<file path="src/rtl/ifetch_unit.sv">
// Instruction fetch unit: registered PC feeding a two-entry fetch buffer that
// delivers {pc, word} pairs to the decoder, with redirect and misalign tracking.
module ifetch_unit #(
    parameter logic [31:0] RESET_PC = 32'h0000_0000,
    parameter int          DEPTH    = 2
) (
    input  logic        clk,
    input  logic        rst_n,
    output logic [5:0]  imem_a,
    input  logic [31:0] imem_rd,
    output logic [31:0] cmd,
    output logic [31:0] cmd_pc,
    output logic        cmd_valid,
    input  logic        cmd_ready,
    input  logic        redir_valid,
    input  logic [31:0] redir_pc,
    output logic [31:0] pc,
    output logic        redir_misalign
);

    logic [31:0] pc_q, pc_d;
    logic [1:0]  count_q, count_d;
    logic        rd_ptr_q, rd_ptr_d;
    logic        wr_ptr_q, wr_ptr_d;
    logic        mis_q, mis_d;
    logic [31:0] ins_q [DEPTH];
    logic [31:0] ipc_q [DEPTH];
    logic        pop_s, push_s;

    assign cmd_valid      = (count_q != 2'd0);
    assign cmd            = ins_q[rd_ptr_q];
    assign cmd_pc         = ipc_q[rd_ptr_q];
    assign pc             = pc_q;
    assign imem_a         = pc_q[7:2];
    assign redir_misalign = mis_q;

    // A full buffer may still accept a fetch when the head leaves this cycle.
    assign pop_s  = cmd_valid & cmd_ready;
    assign push_s = !redir_valid & ((count_q < 2'd2) | pop_s);

    // Next-state for PC, occupancy, pointers and the sticky misalign flag.
    always_comb begin
        pc_d     = pc_q;
        count_d  = count_q;
        rd_ptr_d = rd_ptr_q;
        wr_ptr_d = wr_ptr_q;
        mis_d    = mis_q;
        if (redir_valid) begin
            pc_d     = {redir_pc[31:2], 2'b00};
            count_d  = 2'd0;
            rd_ptr_d = 1'b0;
            wr_ptr_d = 1'b0;
            mis_d    = mis_q | (redir_pc[1:0] != 2'b00);
        end else begin
            if (push_s) begin
                pc_d     = pc_q + 32'd4;
                wr_ptr_d = ~wr_ptr_q;
            end else begin
                pc_d     = pc_q;
                wr_ptr_d = wr_ptr_q;
            end
            if (pop_s) begin
                rd_ptr_d = ~rd_ptr_q;
            end else begin
                rd_ptr_d = rd_ptr_q;
            end
            case ({push_s, pop_s})
                2'b10:   count_d = count_q + 2'd1;
                2'b01:   count_d = count_q - 2'd1;
                default: count_d = count_q;
            endcase
        end
    end

    // State and buffer storage; entries are cleared on reset so cmd is never X.
    always_ff @(posedge clk or negedge rst_n) begin
        if (!rst_n) begin
            pc_q     <= RESET_PC;
            count_q  <= 2'd0;
            rd_ptr_q <= 1'b0;
            wr_ptr_q <= 1'b0;
            mis_q    <= 1'b0;
            for (int i = 0; i < DEPTH; i++) begin
                ins_q[i] <= 32'd0;
                ipc_q[i] <= 32'd0;
            end
        end else begin
            pc_q     <= pc_d;
            count_q  <= count_d;
            rd_ptr_q <= rd_ptr_d;
            wr_ptr_q <= wr_ptr_d;
            mis_q    <= mis_d;
            if (push_s) begin
                ins_q[wr_ptr_q] <= imem_rd;
                ipc_q[wr_ptr_q] <= pc_q;
            end
        end
    end

endmodule

</file>
<file path="config.mk">
export PLATFORM = asap7
export DESIGN_NAME = ifetch_unit
export DESIGN_NICKNAME = d
export VERILOG_FILES = /design/src/rtl/ifetch_unit.sv
export SDC_FILE = /design/constraint.sdc
export NUM_CORES = 1
export LEC_CHECK = 0
export BUFFER_PORTS_ARGS = -buffer_cell BUFx2_ASAP7_75t_R
export CAP_MARGIN = 20
export CORE_UTILIZATION = 52
export CORNER = TC
export DETAILED_ROUTE_END_ITERATION = 6
export PLACE_DENSITY_LB_ADDON = 0.15
export SLEW_MARGIN = 20
export SYNTH_ARGS = -nofsm -noshare
export SYNTH_HDL_FRONTEND = slang
export SYNTH_SLANG_ARGS = --single-unit
</file>
<file path="constraint.sdc">
# times in ps, capacitances in fF
create_clock -name clk -period 255 [get_ports clk]
set_input_delay 0 -clock clk [delete_from_list [all_inputs] [get_ports clk]]
set_output_delay 0 -clock clk [all_outputs]
set_load 0.5 [all_outputs]
</file>
**After elaboration in Yosys (flattened, before gate mapping)**

Index checks and enable logic that the tools add are counted.

- Flip-flop bits (word level): 165
- Input bits: 68
- Output and inout bits: 104

- Reduce and logical (&&, ||, !) cells: 7
- Eq/ne operators: 2
- Multiplexer cells: 18
- Add/sub/neg operators: 3
- Magnitude comparators: 4
- Bitwise operators: 8

Operators by type and width:

| kind | number |
|---|---|
| 2-to-1 mux 32 bit | 9 |
| bitwise mux 64 bit | 2 |
| adder 32 x 3 -> 32 bit, second input constant | 1 |
| demux 32 bit (select 1 bit) | 1 |
| nonzero test 2 bit | 4 |
| greater-or-equal comparator 2 bit, second input constant | 2 |
| 2-to-1 mux 1 bit | 4 |
| NOT 1 -> 2 bit | 2 |
| case mux 2 bit (2 select lines) | 1 |
| nonzero test 3 bit | 1 |
| adder 2 x 1 -> 2 bit, second input constant | 1 |
| bitwise AND 1 bit | 2 |
| equality test 2 x 1 -> 1 bit, second input constant | 1 |
| equality test 2 bit, second input constant | 1 |
| < comparator 2 x 1 -> 1 bit, second input constant | 1 |
| < comparator 2 bit, second input constant | 1 |
| 2-to-1 mux 2 bit | 1 |
| NOT 1 bit | 2 |
| OR 1 bit | 2 |
| subtractor 2 x 1 -> 2 bit, second input constant | 1 |
| logical AND 1 bit | 1 |
| zero test 1 bit | 1 |

**Depth between registers and ports, before layout**

Gate-level depths: netlist (run 1).

- Word-level depth: 7
- Depth in mapped cells: 7

**Worst setup path before layout (run 1)**

No wires, ideal clock.

- Path kind: register to register
- Start point: register pc_q[10] (netlist: pc[10])
- End point: register pc_q[30] (netlist: pc[30])
- Required time: 228.2 ps
- Buffers on the path: 1
- Cell stages (with the launch flop): 6
- Setup time: 26.8 ps
- Arrival time: 259.1 ps
- Path slack: -30.9 ps
- Cell sequence: DFFASRHQNx1 -> OR4x2 -> OR4x1 -> BUFx6f -> OR4x1 -> AOI221x1

- Longest elaborated chain between the ends: 3

Ends and longest elaborated chain:

| what | line | text |
|---|---|---|
| start: declaration | 21 | `logic [31:0] pc_q, pc_d;` |
| start signal: assignment | 88 | `pc_q <= pc_d;` |
| adder 32 x 3 -> 32 bit | 56 | `pc_d = pc_q + 32'd4;` |
| 2-to-1 mux 32 bit | 55 | `if (push_s) begin` |
| 2-to-1 mux 32 bit | 48 | `if (redir_valid) begin` |

Every way passes these cells. The select of a mux whose other input is x is not followed.
A chain may end at the register's enable or synchronous reset.

**Final worst setup path (run 1)**

- Start point: register rd_ptr_q
- End point: output port cmd[25]

- Longest elaborated chain between the ends: 4

Ends and longest elaborated chain:

| what | line | text |
|---|---|---|
| start: declaration | 23 | `logic rd_ptr_q, rd_ptr_d;` |
| start signal: assignment | 90 | `rd_ptr_q <= rd_ptr_d;` |
| NOT 1 -> 2 bit (implied by the code) | 31 | `assign cmd = ins_q[rd_ptr_q];` |
| 2-to-1 mux 32 bit (implied by the code) (3 in a row) | 31 |  |
| end: declaration | 11 | `output logic [31:0] cmd,` |

Every way passes these cells. The select of a mux whose other input is x is not followed.

==> run_results.csv, run 1 <==
group,metric,value,unit
layout,multiInputGateArea,57.2,um^2
global_route,track_usage,12.0,%
worst_setup_path,r2r_slack,-20,ps
worst_setup_path,crit_chain,"BUFx6f > BUFx10 > NAND2x1 > OA21x2 > BUFx2",
worst_setup_path,r2r_end,"pc[16]$_DFFE_PN0P_",
pwr,power.density,13500,nW/um^2
place,hpwl,1.78,mm
route,drt_wl_total,3.17,mm
pwr,ir_drop,5.32,mV
place,dp_worst_setup_slack,-22.8,ps
clocking,cts_num_sinks,159,
clocking,root_buffer,"BUFx4",
worst_setup_path,cp-end-kind,"output port",
logic_synthesis,synthTopCellsByArea,"DFFASRHQNx1, OA21x2, NAND2x1, BUFx2, INVx1",
pwr,power.leakage,138,nW
layout,fin_area,181,um^2
logic_synthesis,syn-instance-count,888,
worst_hold_path,hold_class,"in -> async",
pwr,clockPowerShare,26.5,%
layout,areaGrowthSynthToFinish,43.1,%
place,routabilityCongestion,0.527,
logic_synthesis,synthDistinctLibCells,34,
route,ant_nets,0,
layout,fin_nets,1586,
sta,maxSlewHeadroom,59.6,%
worst_setup_path,critPathLaunchType,"flip-flop",
pwr,seq_power_share,38.4,%
sta,worst_slew_pin_slew,129,ps
worst_setup_path,critPathRequiredTime,255,ps
worst_setup_path,crit_buf_inv,3,
pwr,combPwrFrac,35.1,%
worst_setup_path,path_max_fanout,15,
route,drc,0,
clocking,h-tree-depth,4,
job,max-cap-violations,0,
clocking,cts.clk_slew.worst_paths,17,ps
route,vias,10686,
sta,setup_slack,-21.9,ps
sta,fin_crit,277,ps
floorplan,initial_core_util,52.9,%
logic_synthesis,ys_seq_area_share,47.6,%
logic_synthesis,synth_seq_cells,159,
logic_synthesis,yosys.area.top_type,"DFFASRHQNx1",
route,viasPerCell,6.50,
worst_setup_path,r2r_cells,5,
floorplan,io_pins,172,
floorplan,core-area,239,um^2
floorplan,die_y,17.6,um
worst_setup_path,crit_cells,5,
worst_setup_path,max_stage_delay,65,ps
sta,fin_crit_sh,109,%
logic_synthesis,avgSynthCellArea,0.143,um^2
sta,maxSlewViolCount,0,
run_status,status,"complete, but fails checks",
clocking,clk_latency,86,ps
floorplan,num_rows,57,
layout,antennaDiodeCount,0,
global_route,grt_pass1_wl,4.81,mm
logic_synthesis,yosys_warnings,1,
worst_setup_path,critPathKind,"reg -> out",
run_status,violations,"negative setup slack",
clocking,cts_buffer_depth,2,
worst_setup_path,critical-path-slowest-cell,"DFFASRHQNx1",
layout,drive_above_1_share,54.6,%
route,wire_per_inst,1.92,um
logic_synthesis,yosysTopAreaCellShare,47.6,%
pwr,p_switching,0.000776,W
place,numPortBuffers,167,
place,placed_area,150,um^2
sta,rsz0062_at_grt,"yes",
floorplan,dieArea,310,um^2
sta,skew,6.41,ps
sta,final_hold_viol_count,0,
clocking,cts_inserted_buffers,17,
worst_setup_path,crit_arrival,277,ps
worst_setup_path,cp_top_family,"buffers and inverters",
sta,max_freq,3.61,GHz
worst_setup_path,endpoint,"cmd[25]",
worst_setup_path,r2r-start,"pc[7]$_DFFE_PN0P_",
sta,setup_tns,-1065,ps
logic_synthesis,syn_area,127,um^2
clocking,cts_tree,"built",
floorplan,fp.dieW,17.6,um
pwr,p_sw_share,31.7,%
layout,seq_area,60.3,um^2
global_route,gr-total-overflow,0,
route,drtIter0Drc,142,
layout,fill_cells,1138,
pwr,power.internal,0.00167,W
sta,fin_hold_ws,0.605,ps
global_route,grt_max_degree,62,
sta,setup_violations,76,
global_route,grt_pass1_vias,9833,
worst_setup_path,startpoint,"rd_ptr_q$_DFFE_PN0P_",
route,drtPass1Iterations,4,
kinds of logic after synthesis:
logic type / share of synthesized area, %
buffers and inverters: 8.33
XOR/XNOR: 0.886
AND/OR/NAND/NOR: 20.5
AO/OA/AOI/OAI: 22.6
other: 0.0691
flip-flops: 47.6
placed cells by master, fill, tap and decap left out, types with 5 or more instances in the layout:
cell type and n:
BUFx2 417, OA21x2 161, DFFASRHQNx1 159, TIEHIx1 159, NAND2x1 137, INVx1 103, BUFx3 76, AND2x2 50
AO21x1 46, BUFx10 22, NAND2x2 20, OR4x1 18, BUFx6f 18, OR3x1 16, OAI21x1 15, AO31x2 12
OR2x2 10, NOR2x1 9, XNOR2x2 7, OA31x2 6, OR5x1 5, BUFx16f 5
tightest hold or removal path, cell delays in order:
cell	delay [ps]
BUFx2	13
BUFx2	15
BUFx2	16
BUFx4	22
BUFx2	57
cell type report:
cell class                 instances  share of cell area [%]
sequential                       159                    33.3
multi-input combinational        547                    31.6
timing repair buffer             527                    24.0
tie                              163                    3.93
inverter                         103                    2.49
clock buffer                      20                    2.09
tap                              114                    1.83
clock inverter                    12                   0.804
worst min-delay path by stage:
stage,end,slack [ps],depth (start not counted)
4_1_cts,pc[4]$_DFFE_PN0P_,0.3,6
6_report,ins_q[36]$_DFFE_PN0P_,0.6,5
2_1_floorplan,count_q[0]$_DFFE_PN0P_,-21,0
5_1_grt,ins_q[36]$_DFFE_PN0P_,0.5,5
3_5_place_dp,ins_q[36]$_DFFE_PN0P_,16,1
3_3_place_gp,ins_q[36]$_DFFE_PN0P_,16,1
registers in the layout, indices dropped and copies added, names as in the netlist:
name	cells
redir_misalign	1
wr_ptr_q	1
ipc_q	60
count_q	2
pc	30
ins_q	64
rd_ptr_q	1
per-layer routing:
metal  vias up  global-route usage, %  wire, um
M6           0                      0         0
M2        5885                   26.7      1040
M5           0                   2.92       106
M7           -                      0         0
M3         709                   26.2      1680
M4         116                   2.83       334
M1        3976                      -         -
per-stage QoR:
| step | instances | util [%] | total power (W) |
|---|---|---|---|
| 2_1_floorplan | 1049 | - | 0.00146 |
| 3_3_place_gp | 1315 | 62.7 | 0.00165 |
| 3_5_place_dp | 1315 | 62.7 | 0.00166 |
| 4_1_cts | 1625 | 74.6 | 0.00242 |
| 5_1_grt | 1645 | 75.7 | 0.00252 |
| 6_report | 1645 | 75.7 | 0.00244 |
synthesized netlist by cell type (all sizes together):
library cell    n
BUF            77
OA211           2
OA21          161
DFFASRHQN     159
AO221           1
OA221           1
TIELO           1
INV           103
NOR2           10
OR5             5
AO21           46
AO22            4
AO31           12
AND2           50
AOI221          3
TIEHI           1
NAND3           2
OR2            10
OAI22           2
AND3            3
AOI21           1
AOI211          1
NOR3            5
OAI21          15
OR3            19
XNOR2           7
NAND2         157
AND5            3
OR4            21
OA31            6
timing repair:
action / 4_1_cts / 5_1_grt
pin swaps: 27 / 19
setup buffers: 4 / 13
gates resized for setup: 44 / 23
endpoints found under the hold margin: 268 / 1
endpoints found under the setup margin: 129 / 130
cloned: 6 / 6
hold buffers: 268 / 1
power groups by stage:
stage                     sequential [W]  clock, W  combinational [W]
after floorplan                 0.000941         0           0.000518
after global placement          0.000943         0           0.000709
final                           0.000938  0.000649           0.000858
after detailed placement        0.000945         0           0.000713
after global routing            0.000945  0.000675           0.000896
after CTS                       0.000937  0.000652           0.000830
No activity file was read; power rests on OpenSTA's default activity.
==> run 2: changes to the inputs <==
--- a/config.mk
+++ b/config.mk
@@ -10,7 +10,8 @@
 export CORE_UTILIZATION = 52
 export CORNER = TC
 export DETAILED_ROUTE_END_ITERATION = 6
-export PLACE_DENSITY_LB_ADDON = 0.15
+export PLACE_DENSITY = 0.89
+export SETUP_SLACK_MARGIN = 2.0
 export SLEW_MARGIN = 20
 export SYNTH_ARGS = -nofsm -noshare
 export SYNTH_HDL_FRONTEND = slang
==> run 2 against run 1 <==
  * Critical path depth is the same
  * Total power rose by 4.5%
  * Sequential cell count is the same
  * Cell count is 1.8% higher
  * Clock skew grew 1.1 ps
  * Highest routed layer unchanged
  * Largest power group unchanged
  * Critical path type unchanged
  * Sequential power up 1%
  * Setup slack lost 0.078 ps
  * Non-clock buffer count grew 29
  * The run still ends with negative setup slack unresolved
  * Clock power grew 3%
==> run_results.csv, run 2 (synthesis gave the netlist of run 1 again) <==
group,metric,value,unit
run_status,status,"complete, but fails checks",
run_status,violations,"negative setup slack",
place,placed_area,150,um^2
layout,postLayoutCoreUtil,79.1,%
worst_setup_path,critPathKind,"reg -> out",
global_route,gr-total-overflow,0,
global_route,busiest_layer,"M3",
route,wire_per_inst,2.45,um
route,drtIter0Drc,235,
pwr,power.density,13500,nW/um^2
sta,maxSlewHeadroom,48.9,%
clocking,cts.clk_slew.worst_paths,17,ps
sta,final_hold_viol_count,0,
worst_setup_path,critPathLaunchType,"flip-flop",
route,viasPerCell,7.04,
layout,largest-register,"ins_q",
layout,final_common_cell,"BUFx2",
sta,max_freq,3.61,GHz
layout,fin_nets,1615,
sta,fin_crit_sh,109,%
worst_setup_path,crit_arrival,277,ps
pwr,p_sw_share,33.8,%
global_route,m4_usage,3.95,%
layout,largest_reg_flops,64,
route,ant_nets,0,
worst_hold_path,min_from,"redir_valid",
sta,worst_slew_pin_slew,163,ps
layout,fin_area,189,um^2
clocking,cts_inserted_buffers,17,
clocking,clk_latency,89,ps
place,routabilityCongestion,0.556,
floorplan,io_pins,172,
floorplan,fp.dieW,17.6,um
global_route,grtUsagem3,32.4,%
pwr,power.internal,0.00169,W
layout,areaGrowthSynthToFinish,49.4,%
place,numPortBuffers,167,
clocking,cts_tree,"built",
clocking,h-tree-depth,4,
layout,antennaDiodeCount,0,
clocking,cts_num_sinks,159,
clocking,cts_buffer_depth,2,
route,drc,0,
sta,setup_slack,-22.0,ps
sta,maxSlewViolCount,0,
clocking,root_buffer,"BUFx4",
worst_setup_path,startpoint,"rd_ptr_q$_DFFE_PN0P_",
pwr,combPwrFrac,36.7,%
floorplan,core-area,239,um^2
layout,drive_above_1_share,57.6,%
pwr,p_switching,0.000863,W
place,hpwl,1.94,mm
worst_setup_path,critPathRequiredTime,255,ps
floorplan,dieArea,310,um^2
job,max-cap-violations,0,
global_route,grt_max_degree,50,
pwr,ir_drop,6.32,mV
route,drtPass1Iterations,4,
sta,fin_crit,277,ps
floorplan,initial_core_util,52.9,%
layout,final_cell_mix,"BUFx2, OA21x2, DFFASRHQNx1, TIEHIx1, NAND2x1",
global_route,grt_pass1_vias,10471,
floorplan,num_rows,57,
sta,setup_violations,155,
route,drt_wl_total,4.11,mm
floorplan,die_y,17.6,um
route,vias,11777,
pwr,seq_power_share,37.2,%
pwr,power.leakage,151,nW
worst_setup_path,path_max_fanout,9,
worst_setup_path,r2r-start,"pc[11]$_DFFE_PN0P_",
sta,skew,7.50,ps
global_route,use_m2,28.0,%
global_route,track_usage,14.0,%
pwr,clockPowerShare,26.1,%
worst_hold_path,hold_class,"in -> reg",
sta,rsz0062_at_grt,"yes",
worst_setup_path,cp-end-kind,"output port",
global_route,grt_pass1_wl,5.46,mm
run 2: changes by cell type in the layout (fill, tap and decap cells not counted), moves of 4 or more:
| cell | delta |
|---|---|
| NAND2x1 | -29 |
| AND2x4 | +5 |
| BUFx2 | +7 |
| NAND2x2 | +29 |
| BUFx4 | +4 |
| AND2x2 | -5 |
| BUFx12f | +20 |
run 2: cell type report:
type / count / area [um^2]
tie cells: 163 / 7.13
multi-input cells: 547 / 59.5
clock inverters: 14 / 2.14
clock buffers: 18 / 3.54
flip-flops and latches: 159 / 60.3
fillers: 797 / 50.1
inverters: 103 / 4.52
well taps: 114 / 3.32
repair buffers: 556 / 48.8
run 2: power groups by stage:
stage          combinational (W)  clock [W]  sequential (W)
2_1_floorplan           0.000519          0        0.000941
3_3_place_gp            0.000709          0        0.000943
3_5_place_dp            0.000718          0        0.000947
4_1_cts                 0.000826   0.000654        0.000936
5_1_grt                 0.000969   0.000685        0.000956
6_report                0.000938   0.000666        0.000951
run 2: worst paths after layout:
path	slack, ps	cells past startpoint	endpoint
worst max register to register	-20	5	pc[27]$_DFFE_PN0P_
worst max-delay path	-22	5	cmd[12]
max in group asynchronous	121	6	ins_q[54]$_DFFE_PN0P_
worst min register to register	70	2	ins_q[9]$_DFFE_PN0P_
min in group asynchronous	6	5	ipc_q[40]$_DFFE_PN0P_
worst min-delay path	2	6	pc[31]$_DFFE_PN0P_
run 2: repair_timing:
| action | 4_1_cts | 5_1_grt |
|---|---|---|
| setup buffers | 10 | 23 |
| pin swaps | 20 | 23 |
| gates cloned | 7 | 17 |
| endpoints found under the setup margin | 110 | 194 |
| endpoints found under the hold margin | 260 | 0 |
| gates resized for setup | 56 | 115 |
| hold buffers | 268 | 0 |
run 2: worst max-delay path, stage by stage (launching register included):
cell and delay [ps]:
DFFASRHQNx1 65, BUFx6f 32, BUFx10 31, NAND2x1 18
OA21x2 25, BUFx2 18
run 2: per-stage QoR:
| step | std cells | worst slack [ps] | setup TNS [ps] | hold WS, ps | power (W) |
|---|---|---|---|---|---|
| after detailed placement | 1317 | -17.2 | -118 | 20.5 | 0.00166 |
| after global placement | 1317 | -14.2 | -84.7 | 20.0 | 0.00165 |
| after CTS | 1634 | -15.0 | -804 | 0.986 | 0.00242 |
| final | 1674 | -22.0 | -1539 | 1.99 | 0.00255 |
| after global routing | 1674 | -29.0 | -2338 | -0.604 | 0.00261 |
| after floorplan | 1049 | -29.6 | -143 | -21.2 | 0.00146 |
run 2: layer usage:
layer | up-vias | part of all wire, % | wire [um]
M6 | 0 | 0 | 0
M5 | 0 | 3.2 | 132
M4 | 163 | 14 | 584
M2 | 6311 | 27 | 1100
M3 | 1269 | 56 | 2290
M1 | 4034 | - | -
M7 | - | 0 | 0
==> run 3: changes to the inputs <==
--- a/config.mk
+++ b/config.mk
@@ -6,11 +6,10 @@
 export NUM_CORES = 1
 export LEC_CHECK = 0
 export BUFFER_PORTS_ARGS = -buffer_cell BUFx2_ASAP7_75t_R
-export CAP_MARGIN = 20
 export CORE_UTILIZATION = 52
 export CORNER = TC
 export DETAILED_ROUTE_END_ITERATION = 6
-export PLACE_DENSITY = 0.89
+export PLACE_DENSITY = 0.79
 export SETUP_SLACK_MARGIN = 2.0
 export SLEW_MARGIN = 20
 export SYNTH_ARGS = -nofsm -noshare
==> run 3 against run 2 <==
  * The run still ends with negative setup slack unresolved
  * Sequential cell count unchanged
  * Hold slack improved by 1.4 ps
  * Clock skew decreased by 2.0 ps
  * Via count decreased by 5.8%
  * Core utilization decreased by 1.5 points
  * Die area unchanged
  * Clock-buffer cell count increased by 2
  * Largest power group unchanged
==> run_results.csv, run 3 (synthesis gave the netlist of run 1 again) <==
group,metric,value,unit
global_route,grt_pass1_vias,10066,
route,dr_wl_m3,1.85,mm
clocking,cts.clk_slew.worst_paths,18,ps
pwr,clockPowerShare,26.5,%
clocking,cts_buffer_depth,2,
place,numPortBuffers,167,
floorplan,io_pins,172,
worst_setup_path,cp-end-kind,"output port",
worst_setup_path,path_max_fanout,23,
pwr,seq_power_share,37.6,%
sta,setup_tns,-1579,ps
route,drt_wl_total,3.53,mm
sta,fin_crit_sh,111,%
layout,fin_nets,1606,
layout,areaGrowthSynthToFinish,46.5,%
run_status,status,"complete, but fails checks",
floorplan,initial_core_util,52.9,%
sta,fin_crit,283,ps
global_route,grt_max_degree,47,
pwr,p_sw_share,32.2,%
floorplan,fp.dieW,17.6,um
clocking,cts_tree,"built",
floorplan,num_rows,57,
pwr,finalPower,0.00252,W
clocking,cts_num_sinks,159,
place,routabilityCongestion,0.559,
floorplan,dieArea,310,um^2
global_route,gr-total-overflow,0,
pwr,p_switching,0.000810,W
place,hpwl,1.88,mm
floorplan,die_y,17.6,um
worst_hold_path,hold_end,"pc[21]$_DFFE_PN0P_",
worst_hold_path,hold_depth,6,
clocking,root_buffer,"BUFx4",
worst_hold_path,min_from,"redir_pc[21]",
sta,setup_violations,125,
route,drc,0,
route,ant_nets,0,
worst_setup_path,max_stage_delay,63,ps
route,wire_per_inst,2.12,um
sta,maxSlewViolCount,0,
layout,final_cell_mix,"BUFx2, OA21x2, DFFASRHQNx1, TIEHIx1, NAND2x1",
route,route.m4.wl,491,um
sta,skew,5.50,ps
sta,rsz0062_at_grt,"yes",
pwr,power.internal,0.00171,W
worst_setup_path,r2r-start,"pc[5]$_DFFE_PN0P_",
sta,final_hold_viol_count,0,
worst_setup_path,crit_arrival,283,ps
route,drtPass1Iterations,4,
worst_setup_path,critPathRequiredTime,255,ps
clocking,clk_latency,85,ps
worst_setup_path,crit_buf_inv,3,
layout,drive_above_1_share,56.2,%
layout,antennaDiodeCount,0,
clocking,h-tree-depth,4,
route,viasPerCell,6.66,
global_route,grt_pass1_wl,5.04,mm
worst_setup_path,critPathKind,"reg -> out",
worst_setup_path,r2r_slack,-15,ps
layout,fin_area,186,um^2
worst_setup_path,crit_chain,"BUFx6f > BUFx24 > NAND2x1 > OA21x2 > BUFx2",
worst_setup_path,r2r_end,"pc[25]$_DFFE_PN0P_",
route,vias,11095,
worst_setup_path,cp_top_family,"buffers and inverters",
run_status,violations,"negative setup slack",
worst_hold_path,hold_class,"in -> reg",
clocking,cts_inserted_buffers,17,
worst_setup_path,r2r_cells,5,
pwr,power.density,13600,nW/um^2
sta,setup_slack,-27.8,ps
layout,largest_reg_flops,64,
place,placed_area,151,um^2
floorplan,core-area,239,um^2
layout,largest-register,"ins_q",
global_route,track_usage,12.6,%
sta,maxSlewHeadroom,29.3,%
job,max-cap-violations,0,
worst_setup_path,critPathLaunchType,"flip-flop",
route,routedLengthm2,1.08,mm
route,drtIter0Drc,223,
layout,final_common_cell,"BUFx2",
pwr,ir_drop,5.22,mV
pwr,combPwrFrac,35.9,%
pwr,power.leakage,145,nW
worst_setup_path,critical-path-slowest-cell,"DFFASRHQNx1",
sta,worst_slew_pin_slew,226,ps
sta,max_freq,3.54,GHz
[run 3: changes by cell type in the layout (fill, tap and decap cells not counted), sizes merged]
cell     before  now
BUF         574  567
CKINVDC       3    1
[run 3: metal layers]
metal | global-route usage, % | up-vias | part of all wire [%]
M1 | - | 4016 | -
M2 | 28.1 | 5963 | 31
M3 | 27.4 | 993 | 52
M4 | 3.23 | 121 | 14
M5 | 2.86 | 2 | 3.0
M6 | 0 | 0 | 0
M7 | 0 | - | 0
[run 3: layout make-up]
| class | count | area (um^2) |
|---|---|---|
| Tap cell | 114 | 3.32 |
| Multi-Input combinational cell | 547 | 58.2 |
| Timing Repair Buffer | 547 | 46.8 |
| Inverter | 103 | 4.51 |
| Tie cell | 163 | 7.13 |
| Clock inverter | 12 | 1.41 |
| Sequential cell | 159 | 60.3 |
| Clock buffer | 20 | 3.95 |
| Fill cell | 963 | 53.7 |
[run 3: metrics by stage]
stage | cells | hold WS [ps] | setup WS (ps) | util [%]
2_1_floorplan | 1049 | -21.2 | -29.6 | -
3_3_place_gp | 1321 | 23.5 | -17.7 | 62.9
3_5_place_dp | 1321 | 22.9 | -18.7 | 62.9
4_1_cts | 1632 | 0.224 | -19.7 | 74.5
5_1_grt | 1665 | 0.638 | -38.1 | 77.6
6_report | 1665 | 3.43 | -27.8 | 77.6
[run 3: worst max path at each step]
stage | from | to | slack (ps) | depth (start not counted)
2_1_floorplan | pc[4]$_DFFE_PN0P_ | pc[30]$_DFFE_PN0P_ | -30 | 7
3_3_place_gp | pc[7]$_DFFE_PN0P_ | pc[25]$_DFFE_PN0P_ | -18 | 5
3_5_place_dp | pc[7]$_DFFE_PN0P_ | pc[25]$_DFFE_PN0P_ | -19 | 5
4_1_cts | rd_ptr_q$_DFFE_PN0P_ | cmd_pc[20] | -20 | 5
5_1_grt | rd_ptr_q$_DFFE_PN0P_ | cmd_pc[21] | -38 | 5
6_report | rd_ptr_q$_DFFE_PN0P_ | cmd[21] | -28 | 5
[run 3: timing repair]
item / CTS / global route
hold buffers: 268 / 0
pin swaps: 19 / 10
endpoints found under the setup margin: 102 / 155
setup buffers: 6 / 17
resized for setup: 35 / 70
cloned: 5 / 17
endpoints found under the hold margin: 188 / 0
[run 3: tightest hold or removal path, delay by kind of cell]
kind            cells  cell delay [ps]
buf+inv             5               83
compound gates      1               20
[run 3: power groups by stage]
stage	clock network (W)	registers, W	logic [W]
finish	0.000667	0.000948	0.000904
global placement	0	0.000945	0.000715
global route	0.000689	0.000954	0.000943
floorplan	0	0.000941	0.000519
CTS	0.000665	0.000933	0.000826
detailed placement	0	0.000947	0.000720
